===== src/rtl/apb_master_bridge_if.sv =====
// Command/response port plus APB master bus for apb_master_bridge.
// The master modport is the bridge's view; the slave modport is the view of
// whatever drives commands and plays the APB slave.
interface apb_master_bridge_if #(
    parameter int ADDR_WIDTH = 8,
    parameter int DATA_WIDTH = 32
);
    // command side
    logic                  cmd_valid;
    logic                  cmd_ready;
    logic                  cmd_write;
    logic [ADDR_WIDTH-1:0] cmd_addr;
    logic [DATA_WIDTH-1:0] cmd_wdata;
    // response side
    logic                  rsp_valid;
    logic [DATA_WIDTH-1:0] rsp_rdata;
    logic                  rsp_err;
    logic                  rsp_timeout;
    // APB bus
    logic                  PSEL;
    logic                  PENABLE;
    logic                  PWRITE;
    logic [ADDR_WIDTH-1:0] PADDR;
    logic [DATA_WIDTH-1:0] PWDATA;
    logic [DATA_WIDTH-1:0] PRDATA;
    logic                  PREADY;
    logic                  PSLVERR;

    modport master (
        input  cmd_valid, cmd_write, cmd_addr, cmd_wdata,
        output cmd_ready,
        output rsp_valid, rsp_rdata, rsp_err, rsp_timeout,
        output PSEL, PENABLE, PWRITE, PADDR, PWDATA,
        input  PRDATA, PREADY, PSLVERR
    );

    modport slave (
        output cmd_valid, cmd_write, cmd_addr, cmd_wdata,
        input  cmd_ready,
        input  rsp_valid, rsp_rdata, rsp_err, rsp_timeout,
        input  PSEL, PENABLE, PWRITE, PADDR, PWDATA,
        output PRDATA, PREADY, PSLVERR
    );
endinterface


===== src/rtl/apb_master_bridge.sv =====
// APB master bridge: turns a valid/ready command into an APB SETUP/ACCESS
// transfer, waits on PREADY with an optional bounded timeout, and returns a
// one-cycle response strobe carrying read data and error/timeout status.
module apb_master_bridge #(
    parameter int ADDR_WIDTH     = 8,
    parameter int DATA_WIDTH     = 32,
    parameter int TIMEOUT_CYCLES = 16   // 0 disables the timeout
) (
    input  logic PCLK,
    input  logic PRESETn,
    apb_master_bridge_if.master bus
);

    // Wait counter sized to hold TIMEOUT_CYCLES, never narrower than 1 bit.
    localparam int CW        = (TIMEOUT_CYCLES < 1) ? 1 : $clog2(TIMEOUT_CYCLES + 1);
    // The abort fires on the edge that ends the TIMEOUT_CYCLES-th stalled
    // ACCESS cycle, i.e. when the counter already holds TIMEOUT_CYCLES-1.
    localparam int TO_LAST_I = (TIMEOUT_CYCLES > 0) ? TIMEOUT_CYCLES - 1 : 0;
    localparam logic [CW-1:0] TO_LAST = CW'(TO_LAST_I);
    localparam bit   TO_EN   = (TIMEOUT_CYCLES != 0);

    typedef enum logic [1:0] {
        IDLE   = 2'd0,
        SETUP  = 2'd1,
        ACCESS = 2'd2,
        RESP   = 2'd3
    } state_t;

    state_t          state_q, state_d;
    logic [CW-1:0]   wait_q;
    logic            accept;
    logic            wait_hit;
    logic            done_ok;
    logic            done_to;

    // A command may be taken in IDLE or in the RESP cycle of the previous
    // transfer, which gives back-to-back transfers a 3-cycle cadence.
    // cmd_ready is gated with PRESETn so it reads 0 while reset is held.
    assign bus.cmd_ready = PRESETn && ((state_q == IDLE) || (state_q == RESP));
    assign accept        = bus.cmd_valid && bus.cmd_ready;

    // APB control and response strobe decode straight from state.
    assign bus.PSEL      = (state_q == SETUP) || (state_q == ACCESS);
    assign bus.PENABLE   = (state_q == ACCESS);
    assign bus.rsp_valid = (state_q == RESP);

    // Timeout condition; PREADY takes priority over it in the FSM below.
    assign wait_hit = TO_EN && (wait_q >= TO_LAST);

    // State register.
    always_ff @(posedge PCLK or negedge PRESETn) begin
        if (!PRESETn) state_q <= IDLE;
        else          state_q <= state_d;
    end

    // Next-state logic and completion qualifiers.
    always_comb begin
        state_d = state_q;
        done_ok = 1'b0;
        done_to = 1'b0;
        case (state_q)
            IDLE: begin
                if (accept) state_d = SETUP;
            end
            SETUP: begin
                state_d = ACCESS;
            end
            ACCESS: begin
                if (bus.PREADY) begin
                    done_ok = 1'b1;
                    state_d = RESP;
                end else if (wait_hit) begin
                    done_to = 1'b1;
                    state_d = RESP;
                end
            end
            RESP: begin
                state_d = accept ? SETUP : IDLE;
            end
            default: state_d = IDLE;
        endcase
    end

    // Wait counter: counts stalled ACCESS cycles, saturates, clears elsewhere.
    always_ff @(posedge PCLK or negedge PRESETn) begin
        if (!PRESETn) begin
            wait_q <= '0;
        end else if (state_q == ACCESS) begin
            if (!bus.PREADY && (wait_q != {CW{1'b1}})) wait_q <= wait_q + 1'b1;
        end else begin
            wait_q <= '0;
        end
    end

    // Address/data latch on accept; held stable through ACCESS and in IDLE.
    always_ff @(posedge PCLK or negedge PRESETn) begin
        if (!PRESETn) begin
            bus.PWRITE <= 1'b0;
            bus.PADDR  <= '0;
            bus.PWDATA <= '0;
        end else if (accept) begin
            bus.PWRITE <= bus.cmd_write;
            bus.PADDR  <= bus.cmd_addr;
            bus.PWDATA <= bus.cmd_wdata;
        end
    end

    // Response capture at the end of ACCESS; held until the next completion.
    always_ff @(posedge PCLK or negedge PRESETn) begin
        if (!PRESETn) begin
            bus.rsp_rdata   <= '0;
            bus.rsp_err     <= 1'b0;
            bus.rsp_timeout <= 1'b0;
        end else if (done_ok) begin
            bus.rsp_rdata   <= bus.PWRITE ? '0 : bus.PRDATA;
            bus.rsp_err     <= bus.PSLVERR;
            bus.rsp_timeout <= 1'b0;
        end else if (done_to) begin
            bus.rsp_rdata   <= '0;
            bus.rsp_err     <= 1'b1;
            bus.rsp_timeout <= 1'b1;
        end
    end

endmodule


===== src/flat_wrapper.sv =====
// flat-port wrapper written by rule: the top's interface ports become plain ports
module apb_master_bridge_flat 
#(
    parameter int ADDR_WIDTH     = 8,
    parameter int DATA_WIDTH     = 32,
    parameter int TIMEOUT_CYCLES = 16                            
)
  (PCLK, PRESETn, bus_cmd_valid, bus_cmd_write, bus_cmd_addr, bus_cmd_wdata, bus_cmd_ready, bus_rsp_valid, bus_rsp_rdata, bus_rsp_err, bus_rsp_timeout, bus_PSEL, bus_PENABLE, bus_PWRITE, bus_PADDR, bus_PWDATA, bus_PRDATA, bus_PREADY, bus_PSLVERR);
  apb_master_bridge_if #(.ADDR_WIDTH(ADDR_WIDTH), .DATA_WIDTH(DATA_WIDTH)) bus_i ();
  input  logic PCLK;
  input  logic PRESETn;
  input wire logic [$bits(bus_i.cmd_valid)-1:0] bus_cmd_valid;
  input wire logic [$bits(bus_i.cmd_write)-1:0] bus_cmd_write;
  input wire logic [$bits(bus_i.cmd_addr)-1:0] bus_cmd_addr;
  input wire logic [$bits(bus_i.cmd_wdata)-1:0] bus_cmd_wdata;
  output wire logic [$bits(bus_i.cmd_ready)-1:0] bus_cmd_ready;
  output wire logic [$bits(bus_i.rsp_valid)-1:0] bus_rsp_valid;
  output wire logic [$bits(bus_i.rsp_rdata)-1:0] bus_rsp_rdata;
  output wire logic [$bits(bus_i.rsp_err)-1:0] bus_rsp_err;
  output wire logic [$bits(bus_i.rsp_timeout)-1:0] bus_rsp_timeout;
  output wire logic [$bits(bus_i.PSEL)-1:0] bus_PSEL;
  output wire logic [$bits(bus_i.PENABLE)-1:0] bus_PENABLE;
  output wire logic [$bits(bus_i.PWRITE)-1:0] bus_PWRITE;
  output wire logic [$bits(bus_i.PADDR)-1:0] bus_PADDR;
  output wire logic [$bits(bus_i.PWDATA)-1:0] bus_PWDATA;
  input wire logic [$bits(bus_i.PRDATA)-1:0] bus_PRDATA;
  input wire logic [$bits(bus_i.PREADY)-1:0] bus_PREADY;
  input wire logic [$bits(bus_i.PSLVERR)-1:0] bus_PSLVERR;
  assign bus_i.cmd_valid = bus_cmd_valid;
  assign bus_i.cmd_write = bus_cmd_write;
  assign bus_i.cmd_addr = bus_cmd_addr;
  assign bus_i.cmd_wdata = bus_cmd_wdata;
  assign bus_cmd_ready = bus_i.cmd_ready;
  assign bus_rsp_valid = bus_i.rsp_valid;
  assign bus_rsp_rdata = bus_i.rsp_rdata;
  assign bus_rsp_err = bus_i.rsp_err;
  assign bus_rsp_timeout = bus_i.rsp_timeout;
  assign bus_PSEL = bus_i.PSEL;
  assign bus_PENABLE = bus_i.PENABLE;
  assign bus_PWRITE = bus_i.PWRITE;
  assign bus_PADDR = bus_i.PADDR;
  assign bus_PWDATA = bus_i.PWDATA;
  assign bus_i.PRDATA = bus_PRDATA;
  assign bus_i.PREADY = bus_PREADY;
  assign bus_i.PSLVERR = bus_PSLVERR;
  apb_master_bridge #(.ADDR_WIDTH(ADDR_WIDTH), .DATA_WIDTH(DATA_WIDTH), .TIMEOUT_CYCLES(TIMEOUT_CYCLES)) u_core (.PCLK(PCLK), .PRESETn(PRESETn), .bus(bus_i));
endmodule

===== config.mk =====
export PLATFORM = asap7
export DESIGN_NAME = apb_master_bridge_flat
export DESIGN_NICKNAME = d
export VERILOG_FILES = /design/src/rtl/apb_master_bridge_if.sv /design/src/rtl/apb_master_bridge.sv /design/src/flat_wrapper.sv
export SDC_FILE = /design/constraint.sdc
export NUM_CORES = 1
export LEC_CHECK = 0
export ABC_AREA = 1
export BUFFER_PORTS_ARGS = -buffer_cell BUFx4_ASAP7_75t_R
export CORE_MARGIN = 1.5
export CORE_UTILIZATION = 50
export CORNER = BC
export CTS_CLUSTER_DIAMETER = 25
export DETAILED_ROUTE_END_ITERATION = 7
export GPL_TIMING_DRIVEN = 0
export PLACE_DENSITY = 0.82
export SETUP_SLACK_MARGIN = 2.0
export SYNTH_ARGS = -nofsm -noshare
export SYNTH_HDL_FRONTEND = slang
export SYNTH_SLANG_ARGS = --single-unit

===== constraint.sdc =====
# times in ps, capacitances in fF
create_clock -name PCLK -period 426 [get_ports PCLK]
set_input_delay 21.3 -clock PCLK [delete_from_list [all_inputs] [get_ports PCLK]]
set_output_delay 21.3 -clock PCLK [all_outputs]
set_load 1 [all_outputs]

# Yosys cells after proc, flatten, opt, wreduce, memory -nomap -nowiden
# Index checks and enable logic that the tools add are counted.
op_classes:
  addsub: 1
  n_lt_le_gt_ge: 1
  n_eq_ne: 7
  mux: 18
  n_reduce_logical: 9
ops:
  columns: ["cell", "n"]
  rows:
  - ["32-bit two-way mux", 3]
  - ["5-bit two-way mux", 2]
  - ["1-bit two-way mux", 9]
  - ["2-bit one-hot mux with 4 select lines", 1]
  - ["2-bit two-way mux", 3]
  - ["5-bit by 1-bit adder with 5-bit output (second input constant)", 1]
  - ["5-bit by 4-bit >= comparator with 1-bit output (second input constant)", 1]
  - ["5-bit inequality test (second input constant)", 1]
  - ["2-bit equality test (second input constant)", 2]
  - ["2-bit by 1-bit inequality test with 1-bit output (second input constant)", 2]
  - ["1-bit logical AND", 3]
  - ["3-bit by 1-bit inequality test with 1-bit output (second input constant)", 1]
  - ["2-bit by 1-bit equality test with 1-bit output (second input constant)", 1]
  - ["2-bit logical NOT", 1]
  - ["1-bit logical OR", 2]
  - ["2-bit AND reduction", 1]
  - ["2-bit nonzero test", 1]
  - ["1-bit logical NOT", 1]
word_totals:
  reg_bits: 82
  input_bits: 78
  output_inout_bits: 79
  wordCells: 44

# Depth between registers and ports, before layout
# Gate-level depths: netlist (run 1).
logic_depth:
  depth_word: 6
  mapped_depth: 7
  mapped_depth_nobuf: 6

# Least setup slack after synthesis (run 1)
# No wires, ideal clock.
synth_path:
  path_kind: "register -> register"
  start: "reg u_core.state_q[0]"
  end: "reg, netlist name u_core.bus.PADDR[0]"
  setup_ps: 15.3
  t_arrival_ps: 157.5
  required_ps: 410.7
  slack_ps: 253.2
  path_stages_with_launch: 7
  path_buffers: 1
  period_less_slack_ps: 172.8
  cell_sequence: "DFFASRHQNx1 -> XOR2x2 -> NOR2x2 -> NAND2x2 -> INVx2 -> BUFx6f -> OAI21x1"
synth_via:
  elab_chain_len: 4
  word_cells_on_any_way: 5
  cone_classes: "eq/ne: 1; reduce/logical: 4"
synth_lines:
  columns: ["item", "line_no", "text"]
  rows:
  - ["start: declaration", "apb_master_bridge.sv:29", "state_t state_q, state_d;"]
  - ["start signal: assignment", "apb_master_bridge.sv:53", "else state_q <= state_d;"]
  - ["2-bit equality test / 2-bit logical NOT (equally long branches)", "apb_master_bridge.sv:39", "assign bus.cmd_ready = PRESETn && ((state_q == IDLE) || (state_q == RESP));"]
  - ["1-bit logical OR (*)", "apb_master_bridge.sv:39", null]
  - ["1-bit logical AND (*)", "apb_master_bridge.sv:39", null]
  - ["1-bit logical AND (*)", "apb_master_bridge.sv:40", "assign accept = bus.cmd_valid && bus.cmd_ready;"]
# Mark *: on every way between the ends. The rest lies on a longest branch, timed or not.
# A chain may end at the register's enable or synchronous reset.

# Worst setup path after layout (run 1)
layout_path:
  start: "in PRESETn"
  end: "out bus_cmd_ready"
layout_via:
  elab_chain_len: 1
layout_lines:
  columns: ["item", "line_no", "text"]
  rows:
  - ["start: declaration", "flat_wrapper.sv:11", "input logic PRESETn;"]
  - ["1-bit logical AND", "apb_master_bridge.sv:39", null]
  - ["end: declaration", "flat_wrapper.sv:16", "output wire logic [$bits(bus_i.cmd_ready)-1:0] bus_cmd_ready;"]
# Every way passes these cells.

==> results of run 1 <==
## cells in the final DEF, fill, tap and decap left out
cell type and n:
DFFASRHQNx1 82, NAND3x1 45, NAND2x2 1, NOR2x2 1
BUFx2 91, INVx5 1, AOI21x1 6, INVx1 115
BUFx3 7, AOI22x1 1, OR4x1 32, BUFx4f 1
NAND2x1 4, BUFx6f 4, AOI211x1 1, OA21x2 1
INVx2 2, XOR2x2 3, TIEHIx1 82, OAI21x1 77
BUFx12 4, BUFx8 2, BUFx4 164, NOR2x1 10
AND2x2 1
## Yosys cell counts (all sizes together) (3+ instances only)
cell type / number / area [um2]
XOR2: 3 / 0.4811
AOI21: 6 / 0.6998
NAND2: 5 / 0.4957
BUF: 26 / 2.333
NAND3: 45 / 7.217
INV: 117 / 5.147
NOR2: 11 / 1.021
DFFASRHQN: 82 / 31.08
OAI21: 77 / 8.981
OR4: 32 / 3.266
## worst paths after layout
kind / from / endpoint / slack, ps
setup / recovery: PRESETn / bus_cmd_ready / 186
hold / removal: PRESETn / u_core.bus.rsp_rdata[10] / 1
setup reg to reg: u_core.wait_q[1] / u_core.bus.rsp_rdata[18] / 236
hold reg to reg: u_core.bus.PWDATA[2] / u_core.bus.PWDATA[2] / 38
max in group asynchronous: PRESETn / u_core.bus.rsp_rdata[6] / 362
min in group PCLK: bus_PSLVERR / u_core.bus.rsp_err / 6
## sequential cells by signal (all words and copies together), names as in the netlist
name / cells
u_core.bus.PADDR: 8
u_core.bus.PWDATA: 32
u_core.bus.PWRITE: 1
u_core.bus.rsp_err: 1
u_core.bus.rsp_rdata: 32
u_core.bus.rsp_timeout: 1
u_core.state_q: 2
u_core.wait_q: 5
## power groups by stage
stage,sequential [W],combinational [W],clock (W)
6_report,0.000585,0.000767,0.000235
4_1_cts,0.000586,0.000772,0.000237
2_1_floorplan,0.000581,0.000423,0
5_1_grt,0.000594,0.000805,0.000245
3_3_place_gp,0.000590,0.000746,0
3_5_place_dp,0.000594,0.000755,0
## metrics by stage
step                      instances  utilization, %  power (W)
after CTS                       816           76.27   0.001595
after global routing            818           76.40   0.001644
after detailed placement        725           69.74   0.001349
after floorplan                 490               -   0.001004
after global placement          725           69.74   0.001336
final                           818           76.40   0.001587
## layer usage
metal	vias to the layer above	share of wire [%]
M3	313	51
M1	1849	-
M5	0	7.4
M6	0	0
M2	2608	34
M4	104	8.1
M7	-	0
## logic make-up (layout without fill, tap and decap cells)
family          after synthesis  count (layout)  synth area share [%]
buf+inv                     143             391                 12.21
simple gates                 94              94                 19.72
compound gates               86              86                 16.49
flops                        82              82                 50.73
other cells                   1              82               0.07138
xor+xnor                      3               3                0.7852
## final cells by class
cell class / count / area, um2
clock buffers: 15 / 2.202
tie cells: 82 / 3.587
well taps: 80 / 2.333
multi-input cells: 183 / 22.67
plain buffers: 26 / 2.333
fillers: 568 / 28.08
flip-flops and latches: 82 / 31.08
repair buffers: 232 / 21.43
inverters: 117 / 5.147
clock inverters: 1 / 0.1021
## repair_timing
item,in CTS,in global routing
endpoints found under the hold margin,75,2
setup buffers,0,0
endpoints found under the setup margin,0,0
hold buffers,75,2
==> metrics.md, run 1 <==
| Metric | Value |
|---|---|
| DP Area | 82.97 um2 |
| Worst-path clk slew | 18 ps |
| Slew Limit Headroom | 35.29% |
| Core Footprint | 119.0 um2 |
| CP max FO | 83 |
| Placer Congestion | 0.5502 |
| Wl on M2 | 496 um |
| CTS sink cnt | 82 |
| Grt total ovfl | 0 |
| Gate power share | 48.3% |
| Global route hottest layer | M3 |
| DR iter-0 viols | 143 |
| GRT M4 Usage | 2.786% |
| Final Max Slew Viols | 0 |
| Top Family by Delay on Critical Path | buffers and inverters |
| Net Switching | 0.0005777 W |
| Vias in the first global route | 4791 |
| Clock power share | 14.8% |
| Die Wd | 14.07 um |
| Post-Syn Instances | 409 |
| Crit Path Category | in -> out |
| M2 Use GR | 18.49% |
| DRC Markers | 0 |
| Cell variety after synth | 21 |
| Worst vdd ir | 9.089 mV |
| Clk_skew | 3.083 ps |
| CTS Root Cell | BUFx4 |
| Pwr/cell area | 17460 nW/um2 |
| Wire per inst | 1.789 um |
| Netlist Area Pre-Place | 61.28 um2 |
| Chip height | 14.07 um |
| Max Cap Violations | 0 |
| M4 wire length | 119 um |
| CP required | 405 ps |
| Critical-path cell list | BUFx2, BUFx4, INVx1, NOR2x2, BUFx4f, BUFx4 |
| Via total after detailed routing | 4874 |
| Worst slew pin tran | 207.1 ps |
| Warnings from Yosys | 1 |
| Final antenna-violating net count | 0 |
| CTS tree | built |
| Synth Flop Type | DFFASRHQNx1 |
| Largest net degree at the start of global routing | 84 |
| HPWL after DPL | 1.111 mm |
| Worst path max stage delay | 43 ps |
| Max Freq | 4174 MHz |
| Die area | 198.0 um2 |
| Critical-path top delay cell | BUFx4 |
| Final setup viols | 0 |
| Vias per std cell | 5.958 |
| P_int | 0.001010 W |
| Total CTS buffers | 9 |
| Reg2Reg Depth | 5 |
| Synth async-reset ratio | 100.0% |
| Clock buffer depth | 2 |
| Design area | 90.89 um2 |
| I/O pin count | 157 |
| Flop pwr share | 36.9% |
| Switching Share | 36.39% |
| Core Rows | 40 |
| Status | complete, no violations |
| M3 usage in global routing | 18.90% |
| Final wirelength | 1.463 mm |
| Leakage Power | 42.87 nW |
| Crit path depth | 6 |
| Worst Setup Start Kind | input port |
| Hold slack | 0.9636 ps |
| Post-Place Worst Slack | 202.0 ps |
| Worst Hold Class | in -> async |
| RSZ-0062 raised after global routing | false |
| Nets | 811 |
| Setup TNS | 0 ps |
| Global Route Usage Sum | 9.065% |
| Post-CTS sizing | 0 |
| Tcrit/Tclk final | 56.24% |
| Effective utilization at floorplan | 51.51% |
| Area grow syn2layout | 48.32% |
| Layout cell share with drive strength beyond 1 | 38.35% |
| Final min period | 239.6 ps |
| Worst Setup End Kind | output pin |
| Most used cell, CP | BUFx4 |
| Worst-skew pair later-pin latency | 47 ps |
| Worst Path Arrival | 218 ps |
| First-pass detailed-route iteration total | 3 |
| ANT cells | 0 |
| H-tree levels | 3 |
| Mapped Avg Cell Area | 0.1498 um2 |
| Hold Fails Final Rpt | 0 |
| CP bufs+invs | 5 |
| Sequential area share after synthesis | 50.73% |
| I/O Buffers | 155 |
| Register bit total from synthesis | 82 |
| Global-route wire length before repair | 2.340 mm |
| Fin worst setup slack | 186.4 ps |
| DR WL M3 | 739 um |
Note: power is estimated with default switching activity, not from simulation.
==> inputs of run 2 (changes only) <==
clock period = 245 ps   (was 426 ps; I/O delays follow)
==> run 2 against run 1 <==
The run now ends with negative hold slack unresolved. Largest power group unchanged. Die area stayed put. Final cell count is 7.7% higher. Largest cell class unchanged. Via count is 7.1% higher. Critical path type is now reg -> out. Sequential power is 74% higher. Core utilization is 3.9 points higher. Non-clock buffer count is 63 higher. Clock-buffer cell count stayed put. Highest routed layer unchanged. Worst setup slack worse by 160 ps. Wire length is 8.5% higher. Clock skew is 0.19 ps lower. Combinational power is 79% higher.
==> metrics.md, run 2 (synthesis gave the netlist of run 1 again) <==
| Metric | Value |
|---|---|
| Nets | 874 (+7.8%) |
| CP max FO | 10 (-88%) |
| Most frequent cells in the layout | BUFx4 (164), BUFx2 (154), INVx1 (115) |
| First-pass detailed-route iteration total | 3 (unchanged) |
| Crit Path Category | reg -> out |
| CTS Root Cell | BUFx4 |
| H-tree levels | 3 (unchanged) |
| Die area | 198.0 um2 (unchanged) |
| Post-Place Worst Slack | 30.09 ps (-171.9 ps) |
| Final setup viols | 0 (unchanged) |
| Effective utilization at floorplan | 51.51% (unchanged) |
| Reg-to-reg setup timing slack | 55 ps (-181 ps) |
| Commonest non-fill, non-tap cell in the layout | BUFx4 |
| DP Area | 82.97 um2 (unchanged) |
| ANT cells | 0 (unchanged) |
| Final min period | 222.4 ps |
| Largest net degree at the start of global routing | 84 (unchanged) |
| Vias in the first global route | 5206 (+8.7%) |
| RSZ-0062 raised after global routing | false |
| Core Rows | 40 (unchanged) |
| Worst Path Arrival | 210 ps (-8 ps) |
| Vias per std cell | 5.924 (-0.58%) |
| Worst Setup Start Kind | flop |
| Slew Limit Headroom | 39.91% (+4.6 points) |
| Fin worst setup slack | 22.64 ps (-163.8 ps) |
| Core Footprint | 119.0 um2 (unchanged) |
| Status | finished with violations |
| Failing checks | negative hold slack |
| Final antenna-violating net count | 0 (unchanged) |
| I/O Buffers | 155 (unchanged) |
| HPWL after DPL | 1.111 mm (unchanged) |
| Setup Fix Bufs, Post-CTS | 0 (unchanged) |
| Die Wd | 14.07 um (unchanged) |
| Max Freq | 4497 MHz |
| I/O pin count | 157 (unchanged) |
| Design area | 95.48 um2 (+5.1%) |
| Max Cap Violations | 0 (unchanged) |
| DRC Markers | 0 (unchanged) |
| Worst Hold Class | in -> async |
| Multi-input gate area | 22.67 um2 (unchanged) |
| Wire per inst | 1.801 um (+0.72%) |
| CP required | 233 ps (-172 ps) |
| Fill count | 518 (-8.8%) |
| Register area | 31.08 um2 (unchanged) |
| Tcrit/Tclk final | 90.76% |
| Setup TNS | 0 ps (unchanged) |
| Chip height | 14.07 um (unchanged) |
| DR iter-0 viols | 145 (+1.4%) |
| CTS sink cnt | 82 (unchanged) |
| Layout cell share with drive strength beyond 1 | 43.20% (+4.8 points) |
| R2r endpoint | u_core.bus.rsp_rdata[29] |
| Worst Setup End Kind | output pin |
| Hold_buf cts | 134 (+79%) |
| Final Util | 80.26% (+3.9 points) |
| Reg2Reg Depth | 6 (+1) |
| Worst slew pin tran | 192.3 ps (-14.78 ps) |
| Pwr/cell area | 29310 nW/um2 (+68%) |
| Biggest regs | u_core.bus.PWDATA (32), u_core.bus.rsp_rdata (32), u_core.bus.PADDR (8) |
| Grt total ovfl | 0 (unchanged) |
| Placer Congestion | 0.5502 (unchanged) |
| Leakage Power | 45.62 nW (+6.4%) |
| Via total after detailed routing | 5219 (+7.1%) |
| Final wirelength | 1.587 mm (+8.5%) |
| Hold slack | -7.762 ps (-8.725 ps) |
| Worst-skew pair later-pin latency | 47 ps (about the same) |
| Clock buffer depth | 2 (unchanged) |
| Post-CTS sizing | 0 (unchanged) |
| Clk_skew | 2.894 ps (-0.1896 ps) |
| Final Max Slew Viols | 0 (unchanged) |
| Worst-path clk slew | 18 ps (about the same) |
| CTS tree | built |
| Hold Fails Final Rpt | 5 (+5) |
| Worst r2r src | u_core.state_q[1] |
| Area grow syn2layout | 55.82% |
| Global Route Usage Sum | 9.708% (+0.64 points) |
| Global-route wire length before repair | 2.506 mm (+7.1%) |
| Total CTS buffers | 9 (unchanged) |
| Worst vdd ir | 15.58 mV (+71%) |
run 2: cell count changes in the layout (fill, tap and decap cells not counted), sizes merged:
cell | before | now
BUF | 273 | 336
run 2: critical path, stage by stage, from the launching register on:
cell         delay, ps
DFFASRHQNx1         55
XOR2x2              35
NOR2x2              17
BUFx4f              28
BUFx4               24
run 2: per-stage QoR:
step                std cells  power [W]
global route              881   0.002896
CTS                       875   0.002798
detailed placement        725   0.002346
global placement          725   0.002323
floorplan                 490   0.001746
finish                    881   0.002799
run 2: final cells by class:
type,count,area share (%)
plain buffers,26,2.443
clock buffers,15,2.306
clock inverters,1,0.1069
inverters,117,5.390
multi-input cells,183,23.74
flip-flops and latches,82,32.55
well taps,80,2.443
tie cells,82,3.756
repair buffers,295,27.26
run 2: metal layers:
layer	vias to the layer above	wire, um	track usage, %
M4	107	132	2.485
M1	1975	-	-
M7	-	0	0
M2	2790	497	19.42
M6	0	0	0
M5	0	116	4.136
M3	347	841	21.24
run 2: worst max-delay path by stage:
stage / startpoint / slack [ps] / end
2_1_floorplan: u_core.state_q[0] / 72 / u_core.bus.PADDR[0]
3_3_place_gp: PRESETn / 31 / u_core.bus.PWDATA[26]
3_5_place_dp: PRESETn / 30 / u_core.bus.PADDR[2]
4_1_cts: u_core.state_q[0] / 22 / bus_cmd_ready
5_1_grt: PRESETn / 14 / bus_cmd_ready
6_report: u_core.state_q[0] / 23 / bus_cmd_ready
run 2: power breakdown:
part,switching [W],internal [W]
sequential,0.000200,0.000821
clock,0.000172,0.000237
combinational,0.000650,0.000718
==> inputs of run 3 (changes only) <==
BUFFER_PORTS_ARGS = default   (was -buffer_cell BUFx4_ASAP7_75t_R)
DONT_BUFFER_PORTS = 1   (was default)
PLACE_DENSITY = 0.71   (was 0.82)
==> run 3 against run 2 <==
The run now ends clean. Final area is 9.8% lower. Worst setup slack better by 19 ps. Clock power is 16% lower. Clock-buffer cell count is 1 lower. Wire length is 5.5% lower. Sequential power hardly changed. Non-clock buffer count is 62 lower. Clock skew is 0.15 ps higher. Critical path depth is 3 higher. Via count is 5.9% lower.
==> metrics.md, run 3 (synthesis gave the netlist of run 1 again) <==
| Metric | Value |
|---|---|
| Worst-path clk slew | 18 ps (about the same) |
| Non-filler cells, final | 818 (-7.2%) |
| Final antenna-violating net count | 0 (unchanged) |
| Final setup viols | 0 (unchanged) |
| Worst Path Arrival | 237 ps (+27 ps) |
| H-tree levels | 3 (unchanged) |
| HPWL after DPL | 1.001 mm (-9.9%) |
| DR WL M3 | 757 um (-10%) |
| Hold Fails Final Rpt | 0 (-5) |
| Slew Limit Headroom | 49.74% (+9.8 points) |
| Chip height | 14.07 um (unchanged) |
| Via total after detailed routing | 4913 (-5.9%) |
| Pwr/cell area | 28990 nW/um2 (-1.1%) |
| DRC Markers | 0 (unchanged) |
| Core Footprint | 119.0 um2 (unchanged) |
| CP required | 279 ps (+46 ps) |
| Biggest regs | u_core.bus.PWDATA (32), u_core.bus.rsp_rdata (32), u_core.bus.PADDR (8) |
| Status | complete, no violations |
| Max Freq | 4908 MHz (+9.1%) |
| Worst Hold Class | in -> reg |
| CTS Root Cell | BUFx4 |
| I/O Buffers | 0 (-100%) |
| Die Wd | 14.07 um (unchanged) |
| Global Route Usage Sum | 8.502% (-1.2 points) |
| Leakage Power | 41.42 nW (-9.2%) |
| Core Rows | 40 (unchanged) |
| Tcrit/Tclk final | 83.17% (-7.6 points) |
| Final Max Slew Viols | 0 (unchanged) |
| Worst vdd ir | 15.03 mV (-3.5%) |
| Worst slew pin tran | 160.8 ps (-31.47 ps) |
| Most frequent cells in the layout | BUFx2 (246), INVx1 (115), DFFASRHQNx1 (82), TIEHIx1 (82), OAI21x1 (77) |
| Worst Setup Start Kind | flop |
| Placed Instances | 570 (-21%) |
| ANT cells | 0 (unchanged) |
| Grt total ovfl | 0 (unchanged) |
| Vias in the first global route | 4361 (-16%) |
| Commonest non-fill, non-tap cell in the layout | BUFx2 |
| M4 wire length | 146 um (+11%) |
| Final min period | 203.8 ps (-18.60 ps) |
| Nets | 812 (-7.1%) |
| CTS tree | built |
| Crit Path Category | reg -> reg |
| Area grow syn2layout | 40.61% |
| Wire per inst | 1.833 um (+1.7%) |
| CP max FO | 10 (unchanged) |
| I/O pin count | 157 (unchanged) |
| Placer Congestion | 0.5337 (-3.0%) |
| Effective utilization at floorplan | 51.51% (unchanged) |
| Uppermost layer routed | M5 |
| Largest net degree at the start of global routing | 83 (-1.2%) |
| Setup Fix Bufs, Post-CTS | 0 (unchanged) |
| Layout cell share with drive strength beyond 1 | 38.35% (-4.8 points) |
| Global-route wire length before repair | 2.173 mm (-13%) |
| Worst-skew pair later-pin latency | 47 ps (about the same) |
| Clk_skew | 3.045 ps (+0.1511 ps) |
| Final wirelength | 1.499 mm (-5.5%) |
| CTS sink cnt | 82 (unchanged) |
| DR iter-0 viols | 73 (-50%) |
| First-pass detailed-route iteration total | 2 (-1) |
| Worst Setup End Kind | flop |
| Setup TNS | 0 ps (unchanged) |
| Hold_buf cts | 120 (-10%) |
| Vias per std cell | 6.006 (+1.4%) |
| Max Cap Violations | 0 (unchanged) |
| Clock buffer depth | 2 (unchanged) |
| Die area | 198.0 um2 (unchanged) |
| Total CTS buffers | 9 (unchanged) |
| RSZ-0062 raised after global routing | false |
| Wl on M2 | 495 um (-0.40%) |
run 3: changes by cell type in the layout (fill, tap and decap cells not counted), sizes merged:
cell | previous run | this run
BUF | 336 | 273
run 3: per-stage QoR:
stage	instance area [um2]	total power, W	util (%)	setup slack [ps]	hold slack, ps
floorplan	64.82	0.001746	-	72.23	-4.654
global placement	67.16	0.001856	56.45	57.90	1.975
detailed placement	67.16	0.001875	56.45	57.26	2.143
CTS	77.93	0.002423	65.50	41.04	-31.87
global route	86.17	0.002593	72.43	33.50	0.8951
finish	86.17	0.002498	72.43	41.23	2.635
run 3: worst max-delay path: stages, from the launching register on:
cell and delay, ps:
DFFASRHQNx1 56, XOR2x2 37, NOR2x2 18, NAND2x2 15, INVx2 14, BUFx6f 21
OAI21x1 11, BUFx2 15
run 3: layout make-up:
cell class,count,area [um2]
multi-input combinational,183,22.67
clock inverter,1,0.07290
sequential,82,31.08
buffer,26,2.333
tap,80,2.333
timing repair buffer,233,17.19
clock buffer,14,1.750
tie,82,3.587
fill,534,32.81
inverter,117,5.147
run 3: where the power goes:
part           switching, W  internal (W)
sequential         0.000202      0.000821
clock              0.000165      0.000177
combinational      0.000631      0.000502
total              0.000997       0.00150
run 3: path summary, 6_finish.rpt:
check	from	end	slack, ps	depth (start not counted)
setup / recovery	u_core.state_q[0]	u_core.bus.PWDATA[27]	41	7
hold / removal	bus_PREADY	u_core.wait_q[2]	3	5
setup reg to reg	u_core.state_q[0]	u_core.bus.PWDATA[27]	41	7
hold reg to reg	u_core.bus.rsp_rdata[21]	u_core.bus.rsp_rdata[21]	38	1
max in group asynchronous	PRESETn	u_core.bus.PADDR[3]	181	4
min in group asynchronous	PRESETn	u_core.bus.PWDATA[20]	6	4
run 3: routing by layer:
metal	GRT usage, %	vias to the layer above
M3	16.99	362
M1	-	1850
M5	4.465	0
M7	0	-
M4	3.067	101
M6	0	0
M2	17.39	2600
